## src/rtl/gshare_predictor.sv

```systemverilog
// Gshare direction predictor: PC^GHR-indexed 2-bit counter table with a reset
// sweep, single-cycle read-modify-write training and a saturating mispredict count.

module gshare_dp_array #(
   parameter int DEPTH = 32,
   parameter int AW    = 5,
   parameter int DW    = 2
) (
   input  logic          iClk,
   input  logic          iWe,
   input  logic [AW-1:0] iWAddr,
   input  logic [DW-1:0] iWData,
   output logic [DW-1:0] oWRdData,
   input  logic [AW-1:0] iRAddr,
   output logic [DW-1:0] oRData
);
   logic [DW-1:0] mem_q [DEPTH];

   assign oWRdData = mem_q[iWAddr];
   assign oRData   = mem_q[iRAddr];

   always_ff @(posedge iClk) begin
      if (iWe) mem_q[iWAddr] <= iWData;
   end
endmodule

module gshare_predictor #(
   parameter  int ENTRIES = 32,
   parameter  int GHR_W   = 5,
   parameter  int PC_W    = 16,
   parameter  int CNT_W   = 16,
   localparam int IDX_W   = $clog2(ENTRIES)
) (
   input  logic             iClk,
   input  logic             iRstN,
   input  logic [PC_W-1:0]  iFetchPc,
   input  logic             iFetchValid,
   output logic             oPredTaken,
   output logic [IDX_W-1:0] oPredIndex,
   output logic             oReady,
   input  logic             iUpdValid,
   input  logic [IDX_W-1:0] iUpdIndex,
   input  logic             iUpdTaken,
   input  logic             iUpdMispredict,
   output logic [CNT_W-1:0] oMispredCount
);
   typedef enum logic {ST_INIT, ST_RUN} state_e;

   state_e           state_q, state_d;
   logic [IDX_W-1:0] sweep_q, sweep_d;
   logic [GHR_W-1:0] ghr_q, ghr_d;
   logic [CNT_W-1:0] mcnt_q, mcnt_d;
   logic [GHR_W:0]   ghr_ext;
   logic             run, we;
   logic [IDX_W-1:0] waddr;
   logic [1:0]       wdata, wr_back, rd_cnt;
   logic             unused_pc;

   assign unused_pc = ^{iFetchPc[PC_W-1:IDX_W+1], iFetchPc[0]};

   assign run           = (state_q == ST_RUN);
   assign oReady        = run;
   assign oPredIndex    = iFetchPc[IDX_W:1] ^ IDX_W'(ghr_q);
   assign oPredTaken    = run && iFetchValid && rd_cnt[1];
   assign oMispredCount = mcnt_q;

   // The sweep owns the write port during INIT; afterwards training does.
   assign we    = run ? iUpdValid : 1'b1;
   assign waddr = run ? iUpdIndex : sweep_q;

   always_comb begin
      wdata = 2'b01;
      if (run) begin
         if (iUpdTaken) wdata = (wr_back == 2'b11) ? 2'b11 : wr_back + 2'b01;
         else           wdata = (wr_back == 2'b00) ? 2'b00 : wr_back - 2'b01;
      end
   end

   always_comb begin
      state_d = state_q;
      sweep_d = sweep_q;
      ghr_d   = ghr_q;
      mcnt_d  = mcnt_q;
      ghr_ext = {ghr_q, iUpdTaken};
      if (!run) begin
         sweep_d = sweep_q + 1'b1;
         if (sweep_q == IDX_W'(ENTRIES - 1)) state_d = ST_RUN;
      end else if (iUpdValid) begin
         ghr_d = ghr_ext[GHR_W-1:0];
         if (iUpdMispredict && (mcnt_q != '1)) mcnt_d = mcnt_q + 1'b1;
      end
   end

   always_ff @(posedge iClk or negedge iRstN) begin
      if (!iRstN) begin
         state_q <= ST_INIT;
         sweep_q <= '0;
         ghr_q   <= '0;
         mcnt_q  <= '0;
      end else begin
         state_q <= state_d;
         sweep_q <= sweep_d;
         ghr_q   <= ghr_d;
         mcnt_q  <= mcnt_d;
      end
   end

   gshare_dp_array #(.DEPTH(ENTRIES), .AW(IDX_W), .DW(2)) u_tbl (
      .iClk     (iClk),
      .iWe      (we),
      .iWAddr   (waddr),
      .iWData   (wdata),
      .oWRdData (wr_back),
      .iRAddr   (oPredIndex),
      .oRData   (rd_cnt)
   );
endmodule

```

## config.mk

```make
export PLATFORM = ihp-sg13g2
export DESIGN_NAME = gshare_predictor
export DESIGN_NICKNAME = d
export VERILOG_FILES = /design/src/rtl/gshare_predictor.sv
export SDC_FILE = /design/constraint.sdc
export NUM_CORES = 1
export LEC_CHECK = 0
export ABC_AREA = 1
export ABC_CLOCK_PERIOD_IN_PS = 2100
export BUFFER_PORTS_ARGS = -buffer_cell sg13g2_buf_4
export CELL_PAD_IN_SITES_DETAIL_PLACEMENT = 0
export CELL_PAD_IN_SITES_GLOBAL_PLACEMENT = 1
export CORE_AREA = 22 22 192 153
export DETAILED_ROUTE_END_ITERATION = 8
export DIE_AREA = 0 0 214 175
export PLACE_DENSITY = 0.82
export REMOVE_ABC_BUFFERS = 1
export SLEW_MARGIN = 0
export SYNTH_ARGS = -nofsm -noshare
export SYNTH_HDL_FRONTEND = slang
export SYNTH_SLANG_ARGS = --single-unit
```

## constraint.sdc

```tcl
create_clock -name iClk -period 2.1 [get_ports iClk]
set_input_delay 0.21 -clock iClk [delete_from_list [all_inputs] [get_ports iClk]]
set_output_delay 0.21 -clock iClk [all_outputs]
set_load 0.01 [all_outputs]
```

[Yosys cells after proc, flatten, opt, wreduce, memory -nomap -nowiden]
Memories as Yosys holds them, arrays and structs flattened.
Cells that the tools add are included.
Cells by class
  $add $sub $neg: 4
  equal/unequal tests: 3
  mux-type cells: 10
  bitwise operators: 1
  reductions and logical operators: 6
Operator list (count)
  $add A16 B1 Y16 const B: 1
  $ne A16 B16 Y1 const B: 1
  $mux W2: 4
  $add A5 B1 Y5 const B: 1
  $eq A5 B5 Y1 const B: 1
  $mux W1: 5
  $mux W5: 1
  $xor A5 B5 Y5: 1
  $logic_and A1 B1 Y1: 3
  $reduce_and A3 Y1: 1
  $add A2 B1 Y2 const B: 1
  $eq A2 B2 Y1 const B: 1
  $logic_not A2 Y1: 1
  $reduce_and A2 Y1: 1
  $sub A2 B1 Y2 const B: 1
Word-level totals
  bits in registers: 27
  RAM bits: 64
  bits of input ports: 27
  output and inout bits: 23
  memories: 1
Memory list
  u_tbl.mem_q: words 32, bits a word 2, rd ports 2, clocked after memory_dff 0, wr ports 1, line 17  | logic [DW-1:0] mem_q [DEPTH];

[Depth between registers and ports, before layout]
Gate-level depths: netlist of the first run.
An unclocked memory read counts as a cell.
  word-level depth: 6
  mapped depth: 20
  gate-level depth less buffers: 16

[By module]
Synthesis of the first run repeated with hierarchy kept, for this count alone.
Unflattened totals
  cells, all modules: 674
  area, all modules: 9722.2 sq um
Modules (own cells, without submodules)
  gshare_dp_array: instances 1, cells an instance 505, area an instance 6991.5 sq um, sequential area each 3135.3 sq um
  gshare_predictor: instances 1, cells an instance 169, area an instance 2730.7 sq um, sequential area each 1322.7 sq um

[Worst setup path before layout of the first run]
OpenSTA, ideal clock, no wires.
  path kind: register to register
  from: register mcnt_q[0], in the netlist oMispredCount[0]
  to: register mcnt_q[4], in the netlist oMispredCount[4]
  library setup time: 119 ps
  arrival time: 1504 ps
  required time: 1981 ps
  setup slack: 477 ps
  cell stages (with the launch flop): 13
  path buffers: 2
  cells stage by stage: dfrbpq_1 -> nand2_2 -> nor3_2 -> nand4_1 -> nor3_2 -> nand4_1 -> nor2b_2 -> nand3_1 -> buf_4 -> nand2_2 -> buf_8 -> nand2_2 -> nand2_2
Between the ends
  cells in the longest elaborated chain, start to end: 3
  elaborated cells on any way between the ends: 4
RTL lines
  from (decl): line 52  | logic [CNT_W-1:0] mcnt_q, mcnt_d;
  from (signal assigned): line 104  | mcnt_q <= mcnt_d;
  parallel branches: the longest is 3 deep, another holds $add A16 B1 Y16
Several ways; the timed one is not identified.
A chain may end at the register's enable or synchronous reset.

[Final worst setup path of the first run]
  from: register state_q, in the netlist oReady
  to: memory u_tbl.mem_q[2][0]
Between the ends
  cells in the longest elaborated chain, start to end: 6
  elaborated cells on any way between the ends: 13
RTL lines
  from (decl): line 49  | state_e state_q, state_d;
  from (signal assigned): line 101  | state_q <= state_d;
  $mux W5: line 69  | assign waddr = run ? iUpdIndex : sweep_q;
  $mem_v2 Z32 W2
  $sub A2 B1 Y2 (tied with other cells): line 75  | else wdata = (wr_back == 2'b00) ? 2'b00 : wr_back - 2'b01;
  $mux W2 (on tied branches): line 75, 74
  $mux W2: line 74  | if (iUpdTaken) wdata = (wr_back == 2'b11) ? 2'b11 : wr_back + 2'b01;
  $mux W2: line 73  | if (run) begin
  to (decl): line 17
Several ways; a longest one is shown, not always the timed one.

==> results of run 1 <==
## routing by layer
metal   vias up  track usage [%]  wire length, um
Metal1     2648                -                -
Metal2     2204             17.7            10600
Metal3       83             13.3             9790
Metal4        0                0              472
Metal5        -                0                0
## cell usage after synthesis, drive strengths merged
cell | n | area, um^2
nand3b | 1 | 12.7
dfrbpq | 91 | 4460
tiehi | 1 | 7.26
buf | 25 | 279
a21oi | 27 | 245
nand3 | 61 | 553
nor2 | 104 | 762
nand2b | 4 | 36.3
a22oi | 8 | 86.8
inv | 95 | 519
nor3 | 9 | 96.2
mux2 | 2 | 36.3
and3 | 1 | 12.7
nand4 | 2 | 21.8
xor2 | 7 | 102
o21ai | 31 | 281
nor2b | 18 | 167
nand2 | 253 | 1930
xnor2 | 10 | 145
## how the worst max path moves through the flow
| stage | from | end | slack, ps | cells after the start |
|---|---|---|---|---|
| after floorplan | oReady$_DFF_PN0_ | u_tbl.mem_q[0][1]$_DFFE_PP_ | 100 | 16 |
| after global placement | oReady$_DFF_PN0_ | u_tbl.mem_q[10][0]$_DFFE_PP_ | 50 | 18 |
| after detailed placement | oReady$_DFF_PN0_ | u_tbl.mem_q[10][0]$_DFFE_PP_ | 10 | 16 |
| after CTS | oReady$_DFF_PN0_ | u_tbl.mem_q[22][0]$_DFFE_PP_ | 1 | 16 |
| after global routing | oReady$_DFF_PN0_ | u_tbl.mem_q[12][0]$_DFFE_PP_ | -20 | 20 |
| final | oReady$_DFF_PN0_ | u_tbl.mem_q[2][0]$_DFFE_PP_ | 140 | 19 |
## state kept, by name, summed over array words and instances (netlist names)
signal	count
oReady	1
oMispredCount	16
u_tbl.mem_q	64
ghr_q	5
sweep_q	5
## through the flow
stage                     power (W)  instance area [um^2]  util, %
after floorplan             0.00289                  9930        -
after global placement      0.00316                 11000     50.2
after detailed placement    0.00318                 11000     50.2
after CTS                   0.00488                 11800     53.8
after global routing        0.00503                 11800     54.2
final                       0.00486                 11800     54.2
## cells by family after synthesis
| group | count (synthesis) | share of synthesized area [%] |
|---|---|---|
| buffers and inverters | 120 | 8.19 |
| DFF | 91 | 45.7 |
| muxes | 2 | 0.372 |
| AOI/OAI and AO/OA | 66 | 6.29 |
| other | 1 | 0.0744 |
| and+or+nand+nor | 453 | 36.8 |
| xor gates and xnor gates | 17 | 2.53 |
## worst register-to-register path, stage by stage (launching register included)
cell	delay, ps
dfrbpq_1	230
inv_2	50
buf_1	110
nand2_2	50
nand2_2	110
nand2_2	140
buf_8	120
nor2_1	30
nor2_1	110
nand2_1	70
nand2_1	40
nand2_1	50
nor2_1	100
nand2_1	110
a21oi_1	110
nand2_2	80
buf_2	100
buf_2	120
nand2_1	50
nand2_1	50
## power by group
part	switching (W)	internal (W)
registers	0.0000770	0.00250
logic	0.000349	0.000241
clock network	0.000544	0.00115
## area by class of cell
class | count | area, um^2
clock buffer | 17 | 749
clock inverter | 5 | 27.2
fill | 1269 | 9990
inverter | 95 | 523
multi-input combinational | 538 | 4500
sequential | 91 | 4460
tie | 64 | 464
timing repair buffer | 101 | 1120
## what timing repair did
item | CTS | global route
hold endpoints to repair | 0 | 0
resized for setup | 0 | 12
setup buffers | 0 | 6
setup endpoints to repair | 0 | 69
==> metrics.txt, run 1 <==
Chip Height=175 um; CTS Buf Count=17; worst r2r src=oReady$_DFF_PN0_; Setup crit end kind=register; YS warnings=1; fin cells=911; DRT Wirelength=20.8 mm; I/O Buffers=38; TritonCTS clock tree=done; max-fanout violation count=1; worst-path maximum fanout=7; Slowest-stage cell, CP=dfrbpq_1; crit path time final=1960 ps; post-synthesis sequential area ratio=45.7%; final hold slack=120 ps; Clock Skew=6.26 ps; DP Cell Count=883; Row Count=34; nets=935; Top delay family on crit path=simple AND/OR/NAND/NOR gates; Num Clock Sinks=91; critical path arrival=2140 ps; pre-CTS setup slack=10.0 ps; Max clock buf depth=2; failing checks=max-fanout violations; cts hold-fix bufs=0; largest net degree at the start of global routing=17; initial antenna violation count=0; slowest stage delay, CP=230 ps; detailed-route vias per instance=5.42; first-pass GRT wire length=32.4 mm; root buffer cell=buf_8; Setup crit start kind=register; final setup violation count=0; synthesis-to-finish area growth=21.5%; Cell Chain, Critical Path=inv_2 -> buf_1 -> nand2_2 -> nand2_2 -> nand2_2 -> buf_8 -> nor2_1 -> nor2_1 -> nand2_1 -> nand2_1 -> nand2_1 -> nor2_1 -> nand2_1 -> a21oi_1 -> nand2_2 -> buf_2 -> buf_2 -> nand2_1 -> nand2_1; worst path bufs/invs=5; Synth cell types=27; RePlAce Congestion=0.466; core footprint=21,800 um^2; DRC=0; die width=214 um; Pre-antenna DRT Iters=4; CP Data Required Time=2280 ps; via count=4,935; RR Endpoint=u_tbl.mem_q[2][0]$_DFFE_PP_; crit path kind=reg2reg; fraction of final layout cells sized beyond drive strength 1=12.4%; clock latency on the worst-skew pair=300 ps; Initial Util=44.7%; Yosys reg bits=91; Fmax=511 MHz; Final HPWL DP=16.8 mm; CTS clk-pin slew, worst paths=30 ps; depth of the CTS H-tree=4; most frequent CP cell=nand2_1; peak supply drop=0.0379 V; initial drt markers=221; Slew HR=86.8%; die footprint=37,500 um^2; Ports=50; HP Class=in2async; gr ovfl total=0; area of the mapped netlist=9750 um^2; wire per inst=22.9 um; Final Max Tran Viols=0; Slew @ Worst Pin=331 ps; R2R Setup Slk=140 ps; Tap Count=0; setup ws final=142 ps; outcome=finished with violations; Tot GR Track Use=7.65%; diode count=0; Routed Antenna Nets=0; Mapped Cells=750; Fin Setup TNS=0 ps; Syn Area/Cell=13.0 um^2; Leak=681 nW; Max-cap violations=0; R2R cell count=19; most common cell after layout, fill and taps aside=nand2_1; vias in the first global route=4,923; most frequent cells in the layout=224 x nand2_1, 101 x nor2_1, 97 x inv_1; Hold Violations, Final=0; Final period util=93.2%; PD cells=410 nW/um^2
Power figures use the tool's default switching activity.
==> run 2, diff against run 1 <==
- CORE_AREA: 22 22 192 153 -> 22 22 193 154
- DIE_AREA: 0 0 214 175 -> 0 0 215 176
- PLACE_DENSITY: 0.82 -> 0.81
==> run 2 against run 1 <==
The run still ends with max-fanout violations unresolved. Clock skew decreased by 2.8 ps. Clock power about the same. Via count increased by 1.4%. First-iteration DRC count decreased by 4.5%. Routed wire length decreased by 0.97%. Sequential cell count unchanged. Setup slack got worse by 2.5 ps. Critical endpoint is now oMispredCount[0]$_DFFE_PN0P_. Largest power group unchanged.
==> metrics.txt, run 2 (synthesis results as in run 1) <==
outcome=finished with violations; failing checks=max-fanout violations; fraction of final layout cells sized beyond drive strength 1=13.0%; largest register by flop count=u_tbl.mem_q; Initial Util=44.4%; Slew HR=86.6%; R2R cell count=12; worst r2r src=oMispredCount[0]$_DFFE_PN0P_; largest net degree at the start of global routing=17; Chip Height=176 um; detailed-route vias per instance=5.47; final setup violation count=0; fin cells=914; Tot GR Track Use=7.44%; Setup crit end kind=register; final design utilization=54.5%; synthesis-to-finish area growth=22.7%; Num Clock Sinks=91; worst-path maximum fanout=8; most common cell after layout, fill and taps aside=nand2_1; die footprint=37,800 um^2; Pre-antenna DRT Iters=5; die width=215 um; wire per inst=22.6 um; nets=938; register area=4460 um^2; DRT Metal2 WL=10.3 mm; R2R Setup Slk=140 ps; Final period util=93.4%; root buffer cell=buf_8; fillers=1,256; cts hold-fix bufs=0; DP Cell Count=883; Final HPWL DP=16.5 mm; clock latency on the worst-skew pair=300 ps; most frequent cells in the layout=223 x nand2_1, 100 x nor2_1, 98 x inv_1; max-fanout violation count=1; pre-CTS setup slack=17.4 ps; Setup crit start kind=register; setup ws final=139 ps; routed length on Metal3=9.50 mm; Fin Setup TNS=0 ps; Tap Count=0; vias in the first global route=5,012; PD cells=408 nW/um^2; crit path kind=reg2reg; CP Data Required Time=2280 ps; Clock Skew=3.45 ps; Slew @ Worst Pin=336 ps; max reg flops=64; Final Max Tran Viols=0; Routed Antenna Nets=0; Max clock buf depth=2; depth of the CTS H-tree=4; Multi-input gate area=4510 um^2; CTS clk-pin slew, worst paths=30 ps; Metal4 routed WL=782 um; initial antenna violation count=0; I/O Buffers=38; initial drt markers=211; Fmax=510 MHz; RePlAce Congestion=0.458; CTS Buf Count=17; first-pass GRT wire length=31.8 mm; gr ovfl total=0; Ports=50; via count=5,003; DRT Wirelength=20.6 mm; crit path time final=1960 ps; peak supply drop=0.0188 V; HP Class=in2async; Max-cap violations=0; core footprint=22,000 um^2; Row Count=34; RR Endpoint=oMispredCount[0]$_DFFE_PN0P_; critical path arrival=2140 ps; Hold Violations, Final=0; Leak=690 nW; diode count=0; DRC=0; TritonCTS clock tree=done
==> run 2: how the worst max path moves through the flow <==
stage	start	depth (start not counted)	slack (ps)	to
3_3_place_gp	oReady$_DFF_PN0_	18	70	u_tbl.mem_q[6][0]$_DFFE_PP_
3_5_place_dp	oReady$_DFF_PN0_	19	20	u_tbl.mem_q[22][1]$_DFFE_PP_
2_1_floorplan	oReady$_DFF_PN0_	16	100	u_tbl.mem_q[0][1]$_DFFE_PP_
5_1_grt	oReady$_DFF_PN0_	19	-30	u_tbl.mem_q[30][0]$_DFFE_PP_
6_report	oMispredCount[0]$_DFFE_PN0P_	12	140	oMispredCount[0]$_DFFE_PN0P_
4_1_cts	oReady$_DFF_PN0_	19	20	u_tbl.mem_q[22][1]$_DFFE_PP_
==> run 2: repair_timing <==
item	CTS	global route
setup buffers	0	9
setup endpoints to repair	10	68
gates resized for setup	2	10
pin swaps	0	1
==> run 2: routing by layer <==
metal / global-route usage (%) / part of all wire (%) / vias up
Metal5: 0 / 0 / -
Metal4: 0.0589 / 3.8 / 0
Metal3: 12.7 / 46 / 115
Metal2: 17.5 / 50 / 2242
Metal1: - / - / 2646
==> run 2: through the flow <==
step | instance area (um^2) | power (W) | hold WS (ps)
final | 12000 | 0.00488 | 117
after global routing | 12000 | 0.00505 | 95.0
after CTS | 11900 | 0.00490 | 89.9
after detailed placement | 11100 | 0.00321 | 285
after global placement | 11100 | 0.00319 | 282
after floorplan | 9930 | 0.00289 | 271
==> run 2: worst max-delay path, cell delays in order (launching register included) <==
cell and delay (ps):
dfrbpq_1 240, nand2_2 100, nor3_2 170, nand4_1 160
buf_2 120, nor3_2 90, nand4_1 190, nor2b_2 130
nand3_1 220, nand2_2 190, buf_8 130, nand2_1 50
nand2_1 40
==> run 2: layout make-up <==
cell class	count	area share, %
multi-input cells	538	37.7
flip-flops and latches	91	37.3
repair buffers	104	10.3
clock buffers	17	6.26
inverters	95	4.35
tie cells	64	3.88
clock inverters	5	0.227
==> run 2: report_power, final <==
| group | internal (W) | switching, W |
|---|---|---|
| clock | 0.00115 | 0.000536 |
| sequential | 0.00250 | 0.0000782 |
| combinational | 0.000267 | 0.000346 |
| total | 0.00392 | 0.000961 |
==> run 3, diff against run 2 <==
- ABC_CLOCK_PERIOD_IN_PS: 2100 -> 2300
- CTS_BUF_LIST: not set -> sg13g2_buf_8
- clock period: 2.1 -> 2.3 ns (I/O delays scaled with it)
==> run 3 against run 2 <==
The run still ends with max-fanout violations unresolved. Maximum frequency decreased by 6.7%. Largest cell class unchanged. Register-to-register slack gained 60 ps. Global-route usage shrank 0.20 points. Total power shrank 22%.
==> metrics.txt, run 3 (synthesis results as in run 1) <==
worst path bufs/invs=2; RSZ-0062 raised after global routing=false; nets=912; HP Class=in2async; Pre-antenna DRT Iters=4; most common cell after layout, fill and taps aside=nand2_1; crit path time final=2100 ps; DRT Wirelength=19.8 mm; Routed Antenna Nets=0; depth of the CTS H-tree=4; Row Count=34; die footprint=37,800 um^2; outcome=finished with violations; Max-cap violations=0; CTS Buf Count=17; Clock Skew=3.00 ps; Slew @ Worst Pin=354 ps; final setup violation count=0; initial drt markers=199; Tot GR Track Use=7.23%; I/O Buffers=38; crit path kind=reg2reg; Fmax=476 MHz; DRC=0; fraction of final layout cells sized beyond drive strength 1=11.6%; Hold Violations, Final=0; gr ovfl total=0; Slowest-stage cell, CP=nand4_1; detailed-route vias per instance=5.48; Tap Count=0; Fin Setup TNS=0 ps; worst-path maximum fanout=8; Leak=709 nW; initial antenna violation count=0; core footprint=22,000 um^2; Initial Util=44.4%; final hold slack=229 ps; Top delay family on crit path=simple AND/OR/NAND/NOR gates; critical path arrival=2220 ps; wire per inst=22.3 um; CTS clk-pin slew, worst paths=30 ps; Final HPWL DP=15.9 mm; Max clock buf depth=2; synthesis-to-finish area growth=15.6%; RePlAce Congestion=0.462; diode count=0; die width=215 um; Num Clock Sinks=91; peak supply drop=0.0240 V; Slew HR=85.9%; PD cells=338 nW/um^2; slowest stage delay, CP=270 ps; largest register by flop count=u_tbl.mem_q; first-pass GRT wire length=31.3 mm; max-fanout violation count=1; failing checks=max-fanout violations; Setup crit end kind=register; max reg flops=64; clock latency on the worst-skew pair=230 ps; root buffer cell=buf_8; worst r2r src=oMispredCount[0]$_DFFE_PN0P_; Metal4 routed WL=439 um; DRT Metal2 WL=10.1 mm; most frequent cells in the layout=226 x nand2_1, 100 x nor2_1, 99 x inv_1; via count=4,865; Ports=50; crit path from=oMispredCount[0]$_DFFE_PN0P_; vias in the first global route=4,902; routed length on Metal3=9.29 mm; Chip Height=176 um; CP Data Required Time=2420 ps; Cell Chain, Critical Path=nand2_2 -> nor3_2 -> nand4_1 -> nor3_2 -> nand4_1 -> nor2b_2 -> nand3_1 -> buf_1 -> buf_1 -> nand3_1 -> nand2_2; Setup crit start kind=register; TritonCTS clock tree=done; largest net degree at the start of global routing=17; Final Max Tran Viols=0; Final period util=91.4%; fillers=1,333
## run 3: per-stage QoR
stage | instance area (um^2) | std cells | worst slack (ps) | utilization, % | total power, W
6_report | 11300 | 888 | 198 | 51.4 | 0.00381
5_1_grt | 11300 | 888 | 13.7 | 51.4 | 0.00396
4_1_cts | 11300 | 888 | 79.9 | 51.3 | 0.00384
3_5_place_dp | 10800 | 866 | 91.6 | 49.3 | 0.00288
3_3_place_gp | 10800 | 866 | 119 | 49.3 | 0.00287
2_1_floorplan | 9930 | 788 | 299 | - | 0.00264
## run 3: layout make-up
cell class                      count  area (um^2)  share of cell area, %
Clock buffer                       17          401                   3.56
Inverter                           95          519                   4.60
Multi-Input combinational cell    538         4510                   39.9
Sequential cell                    91         4460                   39.5
Tie cell                           64          464                   4.12
Clock inverter                      5         27.2                  0.241
Timing Repair Buffer               78          904                   8.01
## run 3: layer usage
layer	track usage (%)	share of wire, %	vias to the layer above
Metal3	12.4	47	101
Metal5	0	0	-
Metal4	0	2.2	0
Metal1	-	-	2590
Metal2	17.0	51	2174
## run 3: power breakdown
group	total (W)	switching [W]	internal (W)
sequential	0.00235	0.0000682	0.00228
clock	0.000948	0.000403	0.000545
combinational	0.000513	0.000306	0.000207
## run 3: worst paths after layout
path / to / slack [ps] / cells past startpoint
worst min-delay path: sweep_q[1]$_DFFE_PN0N_ / 230 / 1
worst min register to register: u_tbl.mem_q[20][1]$_DFFE_PP_ / 290 / 2
worst max register to register: oMispredCount[4]$_DFFE_PN0P_ / 200 / 11
worst max-delay path: oMispredCount[4]$_DFFE_PN0P_ / 200 / 11
min in group iClk: ghr_q[0]$_DFFE_PN0P_ / 280 / 3
max in group asynchronous: oMispredCount[2]$_DFFE_PN0P_ / 1560 / 3
## run 3: repair_timing
action                                  CTS  global route
hold buffers                              0             0
endpoints found under the setup margin    0            51
resized for setup                         0             6
setup buffers                             0             0
